===== src/rtl/ddr4_cmd_sequencer.sv =====
// DDR4 command sequencer: open-page row tracking, tRCD/tRP/tRFC spacing, periodic refresh, CL read return.
// Define AUTO_PRECHARGE_EN for closed-page operation (A10=1 on RD/WR, no PRE/PREA issued).
module ddr4_cmd_sequencer #(
  parameter int T_RCD  = 4,
  parameter int T_RP   = 4,
  parameter int T_RFC  = 16,
  parameter int T_REFI = 780,
  parameter int CL     = 5
) (
  input  logic        clk,
  input  logic        reset,
  input  logic        req_valid,
  output logic        req_ready,
  input  logic        req_we,
  input  logic        req_bg,
  input  logic [1:0]  req_ba,
  input  logic [16:0] req_row,
  input  logic [9:0]  req_col,
  input  logic [15:0] req_wdata,
  output logic        rd_valid,
  output logic [15:0] rd_data,
  output logic        cmd_act_n,
  output logic        cmd_refresh,
  output logic        cmd_bg,
  output logic [1:0]  cmd_ba,
  output logic [16:0] cmd_addr,
  output logic [15:0] cmd_wdata,
  input  logic [15:0] cmd_rdata,
  output logic        busy
);

`ifdef AUTO_PRECHARGE_EN
  localparam logic AP = 1'b1;
`else
  localparam logic AP = 1'b0;
`endif

  localparam int CNT_W = 16;
  localparam int REF_W = $clog2(T_REFI);
  localparam logic [16:0] ADDR_NOP  = 17'h1C000;
  localparam logic [16:0] ADDR_PRE  = 17'h08000;
  localparam logic [16:0] ADDR_PREA = 17'h08400;
  // Wait states hold for LOAD+1 cycles, so a spacing of T uses T-2 (wait skipped when T==1).
  localparam logic [CNT_W-1:0] RCD_LOAD = CNT_W'((T_RCD > 1) ? T_RCD - 2 : 0);
  localparam logic [CNT_W-1:0] RP_LOAD  = CNT_W'((T_RP  > 1) ? T_RP  - 2 : 0);
  localparam logic [CNT_W-1:0] RFC_LOAD = CNT_W'((T_RFC > 1) ? T_RFC - 2 : 0);
  localparam logic [CNT_W-1:0] AP_LOAD  = CNT_W'(T_RP - 1);
  localparam logic [REF_W-1:0] REFI_LAST = REF_W'(T_REFI - 1);

  typedef enum logic [3:0] {
    S_IDLE, S_PRE, S_PRE_WAIT, S_ACT, S_ACT_WAIT, S_RW,
    S_PREA, S_PREA_WAIT, S_REF, S_REF_WAIT
  } state_t;

  state_t            state_q, state_d;
  logic [CNT_W-1:0]  cnt_q, cnt_d;
  logic [REF_W-1:0]  ref_cnt_q;
  logic              ref_pending_q;
  logic [7:0]        tbl_vld_q;
  logic [16:0]       tbl_row_q [8];

  logic              lat_we_q, lat_bg_q;
  logic [1:0]        lat_ba_q;
  logic [16:0]       lat_row_q;
  logic [9:0]        lat_col_q;
  logic [15:0]       lat_wdata_q;

  logic              act_n_q, refresh_q, bg_q;
  logic [1:0]        ba_q;
  logic [16:0]       addr_q;
  logic [15:0]       wdata_q;
  logic [CL-1:0]     rd_pipe_q;
  logic              rd_valid_q;
  logic [15:0]       rd_data_q;

  logic              accept, hit, ref_wrap, rd_push;
  logic [2:0]        req_bank, sel_bank;
  logic              sel_we, sel_bg;
  logic [1:0]        sel_ba;
  logic [16:0]       sel_row;
  logic [9:0]        sel_col;
  logic [15:0]       sel_wdata;

  assign req_ready = (state_q == S_IDLE) & ~ref_pending_q & ~reset;
  assign busy      = (state_q != S_IDLE) | ref_pending_q;
  assign accept    = req_valid & req_ready;
  assign req_bank  = {req_bg, req_ba};
  assign hit       = tbl_vld_q[req_bank] & (tbl_row_q[req_bank] == req_row);
  assign ref_wrap  = (ref_cnt_q == REFI_LAST);

  // Commands are registered on the edge that enters their state, so the accepted request is used directly.
  assign sel_we    = accept ? req_we    : lat_we_q;
  assign sel_bg    = accept ? req_bg    : lat_bg_q;
  assign sel_ba    = accept ? req_ba    : lat_ba_q;
  assign sel_row   = accept ? req_row   : lat_row_q;
  assign sel_col   = accept ? req_col   : lat_col_q;
  assign sel_wdata = accept ? req_wdata : lat_wdata_q;
  assign sel_bank  = {sel_bg, sel_ba};
  assign rd_push   = (state_d == S_RW) & ~sel_we;

  assign cmd_act_n   = act_n_q;
  assign cmd_refresh = refresh_q;
  assign cmd_bg      = bg_q;
  assign cmd_ba      = ba_q;
  assign cmd_addr    = addr_q;
  assign cmd_wdata   = wdata_q;
  assign rd_valid    = rd_valid_q;
  assign rd_data     = rd_data_q;

  always_comb begin
    state_d = state_q;
    cnt_d   = cnt_q;
    unique case (state_q)
      S_IDLE: begin
        if (ref_pending_q) begin
          state_d = (|tbl_vld_q) ? S_PREA : S_REF;
        end else if (accept) begin
          if (hit)                      state_d = S_RW;
          else if (tbl_vld_q[req_bank]) state_d = S_PRE;
          else                          state_d = S_ACT;
        end
      end
      S_PRE: begin
        if (T_RP > 1) begin state_d = S_PRE_WAIT; cnt_d = RP_LOAD; end
        else state_d = S_ACT;
      end
      S_PRE_WAIT: begin
        if (cnt_q == '0) state_d = AP ? S_IDLE : S_ACT;
        else cnt_d = cnt_q - CNT_W'(1);
      end
      S_ACT: begin
        if (T_RCD > 1) begin state_d = S_ACT_WAIT; cnt_d = RCD_LOAD; end
        else state_d = S_RW;
      end
      S_ACT_WAIT: begin
        if (cnt_q == '0) state_d = S_RW;
        else cnt_d = cnt_q - CNT_W'(1);
      end
      S_RW: begin
        if (AP) begin state_d = S_PRE_WAIT; cnt_d = AP_LOAD; end
        else state_d = S_IDLE;
      end
      S_PREA: begin
        if (T_RP > 1) begin state_d = S_PREA_WAIT; cnt_d = RP_LOAD; end
        else state_d = S_REF;
      end
      S_PREA_WAIT: begin
        if (cnt_q == '0) state_d = S_REF;
        else cnt_d = cnt_q - CNT_W'(1);
      end
      S_REF: begin
        if (T_RFC > 1) begin state_d = S_REF_WAIT; cnt_d = RFC_LOAD; end
        else state_d = S_IDLE;
      end
      S_REF_WAIT: begin
        if (cnt_q == '0) state_d = S_IDLE;
        else cnt_d = cnt_q - CNT_W'(1);
      end
      default: state_d = S_IDLE;
    endcase
  end

  always_ff @(posedge clk or posedge reset) begin
    if (reset) begin
      state_q       <= S_IDLE;
      cnt_q         <= '0;
      ref_cnt_q     <= '0;
      ref_pending_q <= 1'b0;
      tbl_vld_q     <= '0;
      tbl_row_q     <= '{default: '0};
      lat_we_q      <= 1'b0;
      lat_bg_q      <= 1'b0;
      lat_ba_q      <= '0;
      lat_row_q     <= '0;
      lat_col_q     <= '0;
      lat_wdata_q   <= '0;
      act_n_q       <= 1'b1;
      refresh_q     <= 1'b0;
      bg_q          <= 1'b0;
      ba_q          <= '0;
      addr_q        <= ADDR_NOP;
      wdata_q       <= '0;
      rd_pipe_q     <= '0;
      rd_valid_q    <= 1'b0;
      rd_data_q     <= '0;
    end else begin
      state_q   <= state_d;
      cnt_q     <= cnt_d;
      ref_cnt_q <= ref_wrap ? '0 : ref_cnt_q + REF_W'(1);
      if (ref_wrap)              ref_pending_q <= 1'b1;
      else if (state_d == S_REF) ref_pending_q <= 1'b0;

      if (accept) begin
        lat_we_q    <= req_we;
        lat_bg_q    <= req_bg;
        lat_ba_q    <= req_ba;
        lat_row_q   <= req_row;
        lat_col_q   <= req_col;
        lat_wdata_q <= req_wdata;
      end

      rd_pipe_q  <= (rd_pipe_q << 1) | CL'(rd_push);
      rd_valid_q <= rd_pipe_q[CL-1];
      if (rd_pipe_q[CL-1]) rd_data_q <= cmd_rdata;

      act_n_q   <= 1'b1;
      refresh_q <= 1'b0;
      addr_q    <= ADDR_NOP;
      unique case (state_d)
        S_PRE: begin
          addr_q              <= ADDR_PRE;
          bg_q                <= sel_bg;
          ba_q                <= sel_ba;
          tbl_vld_q[sel_bank] <= 1'b0;
        end
        S_ACT: begin
          act_n_q <= 1'b0;
          addr_q  <= sel_row;
          bg_q    <= sel_bg;
          ba_q    <= sel_ba;
          if (!AP) begin
            tbl_vld_q[sel_bank] <= 1'b1;
            tbl_row_q[sel_bank] <= sel_row;
          end
        end
        S_RW: begin
          addr_q <= {1'b1, 1'b0, ~sel_we, 3'b000, AP, sel_col};
          bg_q   <= sel_bg;
          ba_q   <= sel_ba;
          if (sel_we) wdata_q <= sel_wdata;
        end
        S_PREA: begin
          addr_q    <= ADDR_PREA;
          bg_q      <= 1'b0;
          ba_q      <= '0;
          tbl_vld_q <= '0;
        end
        S_REF: refresh_q <= 1'b1;
        default: ;
      endcase
    end
  end

endmodule


===== config.mk =====
export PLATFORM = asap7
export DESIGN_NAME = ddr4_cmd_sequencer
export DESIGN_NICKNAME = d
export VERILOG_FILES = /design/src/rtl/ddr4_cmd_sequencer.sv
export SDC_FILE = /design/constraint.sdc
export NUM_CORES = 1
export LEC_CHECK = 0
export ABC_CLOCK_PERIOD_IN_PS = 2010
export BUFFER_PORTS_ARGS = -buffer_cell BUFx2_ASAP7_75t_R
export CAP_MARGIN = 20
export CORE_UTILIZATION = 35
export CORNER = WC
export CTS_CLUSTER_DIAMETER = 50
export DETAILED_ROUTE_END_ITERATION = 10
export GPL_ROUTABILITY_DRIVEN = 0
export GPL_TIMING_DRIVEN = 0
export PLACE_DENSITY_LB_ADDON = 0.1
export SLEW_MARGIN = 20
export SYNTH_ARGS = -nofsm -noshare
export SYNTH_HDL_FRONTEND = slang
export SYNTH_SLANG_ARGS = --single-unit

===== constraint.sdc =====
# times in ps, capacitances in fF
create_clock -name clk -period 2010 [get_ports clk]
set_input_delay 201 -clock clk [delete_from_list [all_inputs] [get_ports clk]]
set_output_delay 201 -clock clk [all_outputs]
set_load 10 [all_outputs]

; Word-level counts from Yosys, hierarchy flattened
; Index checks and enable logic that the tools add are counted.
[totals]
in_bits = 66
word_cells = 119
reg_bits = 282
out_inout_bits = 57
[classes]
n_lt_le_gt_ge = 6
n_mux = 37
bitwise = 15
add_sub_neg = 2
n_eq_ne = 16
reduce_logical = 15
[op_table]
columns = operator, n
row1 = bitwise mux 136 bit, 1
row2 = two-way mux 17 bit, 4
row3 = one-hot mux 17 bit (4 select lines), 1
row4 = binary-select mux 17 bit (select 3 bit), 1
row5 = demux 17 bit (select 3 bit), 1
row6 = one-hot mux 16 bit (3 select lines), 1
row7 = one-hot mux 4 bit (9 select lines), 1
row8 = two-way mux 16 bit, 2
row9 = two-way mux 4 bit, 7
row10 = one-hot mux 8 bit (3 select lines), 1
row11 = == test 4 x 3 -> 1 bit (second input constant), 5
row12 = two-way mux 10 bit, 2
row13 = == test 17 bit, 1
row14 = zero test 16 bit, 1
row15 = subtractor 16 x 1 -> 16 bit (second input constant), 1
row16 = == test 4 x 2 -> 1 bit (second input constant), 3
row17 = == test 4 bit (second input constant), 3
row18 = adder 10 x 1 -> 10 bit (second input constant), 1
row19 = == test 10 bit (second input constant), 1
row20 = AND 8 bit, 1
row21 = == test 4 x 1 -> 1 bit (second input constant), 2
row22 = greater-or-equal comparator 4 bit (second input constant), 2
row23 = < comparator 3 x 4 -> 1 bit (second input constant), 2
row24 = two-way mux 1 bit, 8
row25 = 25 further kinds, 38

; Logic depth before layout (Yosys ltp)
[depth]
depth_word = 13
ltp_mapped = 15
depth_no_buf = 10

; Worst setup path after synthesis
; Ideal clock, no wire load.
[synth_path]
kind = input port to flip-flop
start = input port reset
end = register wdata_q[0], in the netlist cmd_wdata[0]
stages = 12
arrival_ps = 2276.6
t_required_ps = 1974.5
n_path_buf = 3
setup_ps = 35.5
setup_slack_ps = -302.1
cell_sequence = INVx1 > AND3x1 > BUFx3 > AND2x2 > AND3x1 > OAI21x1 > OR4x1 > OR4x1 > BUFx3 > AOI21x1 > BUFx3 > OA21x2
[synth_between]
elab_chain_len = 8
elab_cells_between_ends = 10
cone_classes = eq/ne (1) / mux (5) / bitwise (3) / reduce/logical (1)
[synth_rtl]
columns = item, line
row1 = from (decl), 11  ; input logic reset,
row2 = NOT 1 bit (*), 84  ; assign req_ready = (state_q == S_IDLE) & ~ref_pending_q & ~reset;
row3 = AND 1 bit (*), 84
row4 = net req_ready, 13  ; output logic req_ready,
row5 = AND 1 bit (*), 86  ; assign accept = req_valid & req_ready;
row6 = two-way mux 4 bit, 117  ; end else if (accept) begin
row7 = two-way mux 4 bit, 115  ; if (ref_pending_q) begin
row8 = one-hot mux 4 bit (9 select lines), 113  ; unique case (state_q)
row9 = == test 4 x 3 -> 1 bit, 209  ; unique case (state_d)
row10 = AND reduction 2 bit (no line), --
row11 = to (signal assigned), 230  ; if (sel_we) wdata_q <= sel_wdata;
row12 = to (decl), 71  ; logic [15:0] wdata_q;
; Mark *: on every way through the listed nets, which the timed path passes. The rest lies on a longest branch.
; A chain may end at the register's enable or synchronous reset.

; Final worst setup path
[layout_path]
start = input port reset
end = register tbl_row_q[35] in the netlist's numbering
[layout_between]
elab_cells_between_ends = 17
cone_classes = order compare (2) / eq/ne (1) / mux (9) / bitwise (4) / reduce/logical (1)
[layout_rtl]
columns = item, line
row1 = NOT 1 bit, 84
row2 = AND 1 bit, 84
row3 = AND 1 bit, 86
row4 = two-way mux 4 bit, 117
row5 = two-way mux 4 bit, 115
row6 = one-hot mux 4 bit (9 select lines), 113
row7 = net state_d[1], 55  ; state_t state_q, state_d;
row8 = == test 4 x 2 -> 1 bit, 209
row9 = "to (signal, indexed assignment)", 223  ; tbl_row_q[sel_bank] <= sel_row;
row10 = to (decl), 60  ; logic [16:0] tbl_row_q [8];
; The timed path passes the listed nets, and every way through them passes these cells.

==> summary.json <==
{
  "setup_path": {
    "worst-endpoint-arrival_ps": 983,
    "worst_r2r_end": "tbl_row_q[36]",
    "worst-endpoint-required_ps": 2099,
    "worst-r2r-setup-slack_ps": 1217,
    "timing.critical_path.to_type": "register",
    "start_kind": "input port",
    "worstReg2RegStart": "cnt_q[4]",
    "critPathKind": "in2reg",
    "ff2ff_path_depth": 13,
    "critPathMaxFanout": 41
  },
  "power": {
    "p_leak_uw": 2.43,
    "power_density_over_the_cells_nw_per_um2": 2590,
    "total_power_uw": 643,
    "irDropWorstVdd_uv": 678
  },
  "logic_synthesis": {
    "syn_avg_cell_area_um2": 0.149,
    "synth_cell_type_count": 39,
    "synth_async_sr_flop_share": 1.00,
    "yosys_register_bits": 282,
    "synth-main-ff-cell": "DFFASRHQNx1",
    "yosys.area.top_type": "DFFASRHQNx1",
    "post-synth-top-area-fraction": 0.506,
    "yosysWarningCount": 1,
    "synth.yosys.seq_area_share": 0.506,
    "synthesis.area_um2": 211,
    "synthCells": 1415,
    "synth_area_leaders": "DFFASRHQNx1 (51%), OA21x2 (8.1%), AO21x1 (6.8%), NAND2x1 (6.3%), INVx1 (3.1%)"
  },
  "sta": {
    "post-route-period-util": 0.445,
    "timing_max_transition_violations_final": 0,
    "timing.fmax_ghz": 1.12,
    "setup_viol_count_final": 0,
    "setup-tns-final_ps": 0,
    "finalClockSkew_ps": 15.0,
    "slew_headroom": 0.395,
    "finalHoldViolations": 0,
    "finalCriticalPeriod_ps": 894,
    "grt_setup_unrepaired": "false",
    "worst_slew_pin_slew_ps": 194
  },
  "finish": {
    "post_route_cells_drive_above_1_share": 0.325,
    "nets": 1911,
    "insertedDiodeCount": 0,
    "syn2layout_area_growth_pct": 17.5,
    "finish.instance_area_um2": 248,
    "layoutNonFillerInstCount": 2037
  },
  "drt": {
    "detail_route.first_pass.iterations": 4,
    "detailedRoute.firstIterationViolations": 276,
    "route.detailed.drc": 0,
    "vias_per_cell": 7.38,
    "wl_per_cell_um": 2.75,
    "number_of_antenna_violating_nets_in_the_routed_design": 0,
    "detailroute.via_count": 15029,
    "postRouteWirelength_mm": 5.61
  },
  "floorplan": {
    "floorplan.die_area_um2": 706,
    "placeableCoreArea_um2": 596,
    "num_io_pins": 123,
    "die_height_um": 26.6,
    "initial_core_util": 0.354,
    "die-width_um": 26.6,
    "rows": 90
  },
  "place": {
    "cell_area_after_placement_um2": 240,
    "placed_cells_incl_taps": 2004,
    "port_buffers": 120,
    "detailed_place_hpwl_mm": 4.07
  },
  "clock_tree": {
    "clockRootBuffer": "BUFx8",
    "clock_sinks": 282,
    "cts_max_path_buffers": 3,
    "post-cts-setup-buffers": 0,
    "cts.hold.buffers_added": 0,
    "tritoncts.num_buffers": 19,
    "post_cts_resize_count": 0,
    "worst_skew_pair.late_latency_ps": 131,
    "cts_tree": "done",
    "clkSlewWorstSetupHoldPaths_ps": 23,
    "cts_max_level": 1
  },
  "hold_path": {
    "holdPathEnd": "rd_pipe_q[2]",
    "worst_hold_path_type": "reg2reg",
    "timing.hold.worst.start": "rd_pipe_q[1]",
    "min_delay_path_depth": 1
  },
  "grt": {
    "grt_most_used_layer": "M2",
    "first_global_vias": 13424,
    "groute.layer.m3.usage": 0.193,
    "overflow_left_after_global_routing": 0,
    "grt_start_max_net_pins": 42,
    "gr-usage-m4": 0.0163,
    "groute.usage.overall": 0.0941,
    "wire_length_of_the_first_global_routing_pass_mm": 8.21,
    "grtUsagem2": 0.233
  },
  "run_status": {
    "run_status": "completed"
  },
  "run": {
    "maxCapViolCount": 0
  }
}
-- registers in the layout, indices dropped and copies added, names as in the netlist --
signal         count
lat_ba_q           2
cmd_ba             2
cmd_addr          17
rd_data           16
rd_valid           1
ref_pending_q      1
lat_we_q           1
cmd_wdata         16
lat_wdata_q       16
tbl_row_q        136
cmd_bg             1
cmd_act_n          1
ref_cnt_q         10
cnt_q             16
state_q            4
tbl_vld_q          8
rd_pipe_q          5
lat_col_q         10
cmd_refresh        1
lat_bg_q           1
lat_row_q         17
-- power breakdown --
group	internal, uW	leakage [uW]	switching (uW)
Sequential	198	0.680	27.4
Clock	59.0	0.160	48.6
Combinational	135	1.59	172
Total	392	2.43	248
-- cell usage after synthesis (4+ instances only) --
cell type,n
AND3x1,28
INVx1,148
NOR2x1,72
OAI21x1,18
DFFASRHQNx1,282
AOI211x1,20
BUFx3,39
OR3x1,36
BUFx2,76
NAND2x1,153
AO32x1,14
AO33x2,4
AND4x1,9
INVx2,4
OR2x2,10
XOR2x2,6
AO21x1,163
XNOR2x2,15
AO211x2,16
AOI21x1,11
AO221x1,6
OA22x2,4
AND2x2,48
OA211x2,42
OA21x2,168
-- cells in the final DEF (no fill, tap or decap), types with 3 or more instances in the layout --
cell type    instances
BUFx3               39
AND3x1              28
AND2x2              48
AO211x2             16
BUFx2              198
AOI21x1             11
BUFx16f             21
AO32x1              14
OA22x2               4
AND5x1               3
AO33x2               4
OA211x2             42
OAI21x1             18
TIEHIx1            282
INVx1              147
XNOR2x2             15
AO221x1              6
AOI211x1            20
OR3x1               36
AND4x1               9
OR2x2               10
AO21x1             163
DFFASRHQNx1        282
NOR2x1              72
BUFx24               3
OR4x1                3
INVx2                4
OA21x2             168
NAND2x1            153
XOR2x2               6
BUFx10               4
BUFx8                6
-- layer usage --
metal	up-vias	routed length [um]	share of wire
M1	5282	-	-
M2	8866	2320	0.41
M3	776	2740	0.49
M4	105	421	0.075
M5	0	127	0.023
M6	0	0	0
M7	-	0	0
-- cells by family (layout without fill, tap and decap cells) --
kind of cell,Yosys count,after routing,share of synthesized area
AO/OA/AOI/OAI,474,474,0.247
XOR/XNOR,21,21,0.0159
buffers and inverters,272,433,0.0779
flip-flops,282,282,0.506
other,1,282,0.000207
AND/OR/NAND/NOR,365,365,0.153
-- stage by stage --
stage               setup slack, ps  hold slack (ps)  utilization
finish                         1116             66.7        0.416
detailed placement             1024             67.8        0.404
global placement                148             67.6        0.399
floorplan                       491             67.2            -
global route                   1109             68.9        0.416
CTS                            1149             67.4        0.416
-- worst max-delay path, cell delays in order --
cell,delay (ps)
BUFx2,29
INVx6,17
BUFx24,46
BUFx16f,52
BUFx24,54
AND3x1,41
BUFx3,30
NAND2x1,22
AO21x1,30
AND3x1,45
INVx1,24
AND3x1,38
BUFx3,51
NAND2x1,101
BUFx2,96
OA21x2,50
-- area by class of cell --
| type | instances | area (um2) |
|---|---|---|
| fill | 3043 | 348 |
| sequential | 282 | 107 |
| multi-input combinational | 860 | 87.8 |
| tie | 282 | 12.3 |
| timing repair buffer | 128 | 11.7 |
| buffer | 120 | 9.74 |
| clock buffer | 28 | 7.14 |
| inverter | 152 | 6.78 |
| tap | 180 | 5.25 |
| clock inverter | 5 | 0.496 |
-- worst max path at each step --
stage	startpoint	end	slack, ps	depth (start not counted)
after detailed placement	reset	tbl_row_q[34]	1024	16
after floorplan	reset	cmd_wdata[0]	491	12
after global placement	reset	tbl_row_q[38]	148	12
after CTS	reset	tbl_row_q[35]	1149	16
final	reset	tbl_row_q[35]	1116	16
after global routing	reset	tbl_row_q[37]	1109	16
No activity file was read; power rests on OpenSTA's default activity.
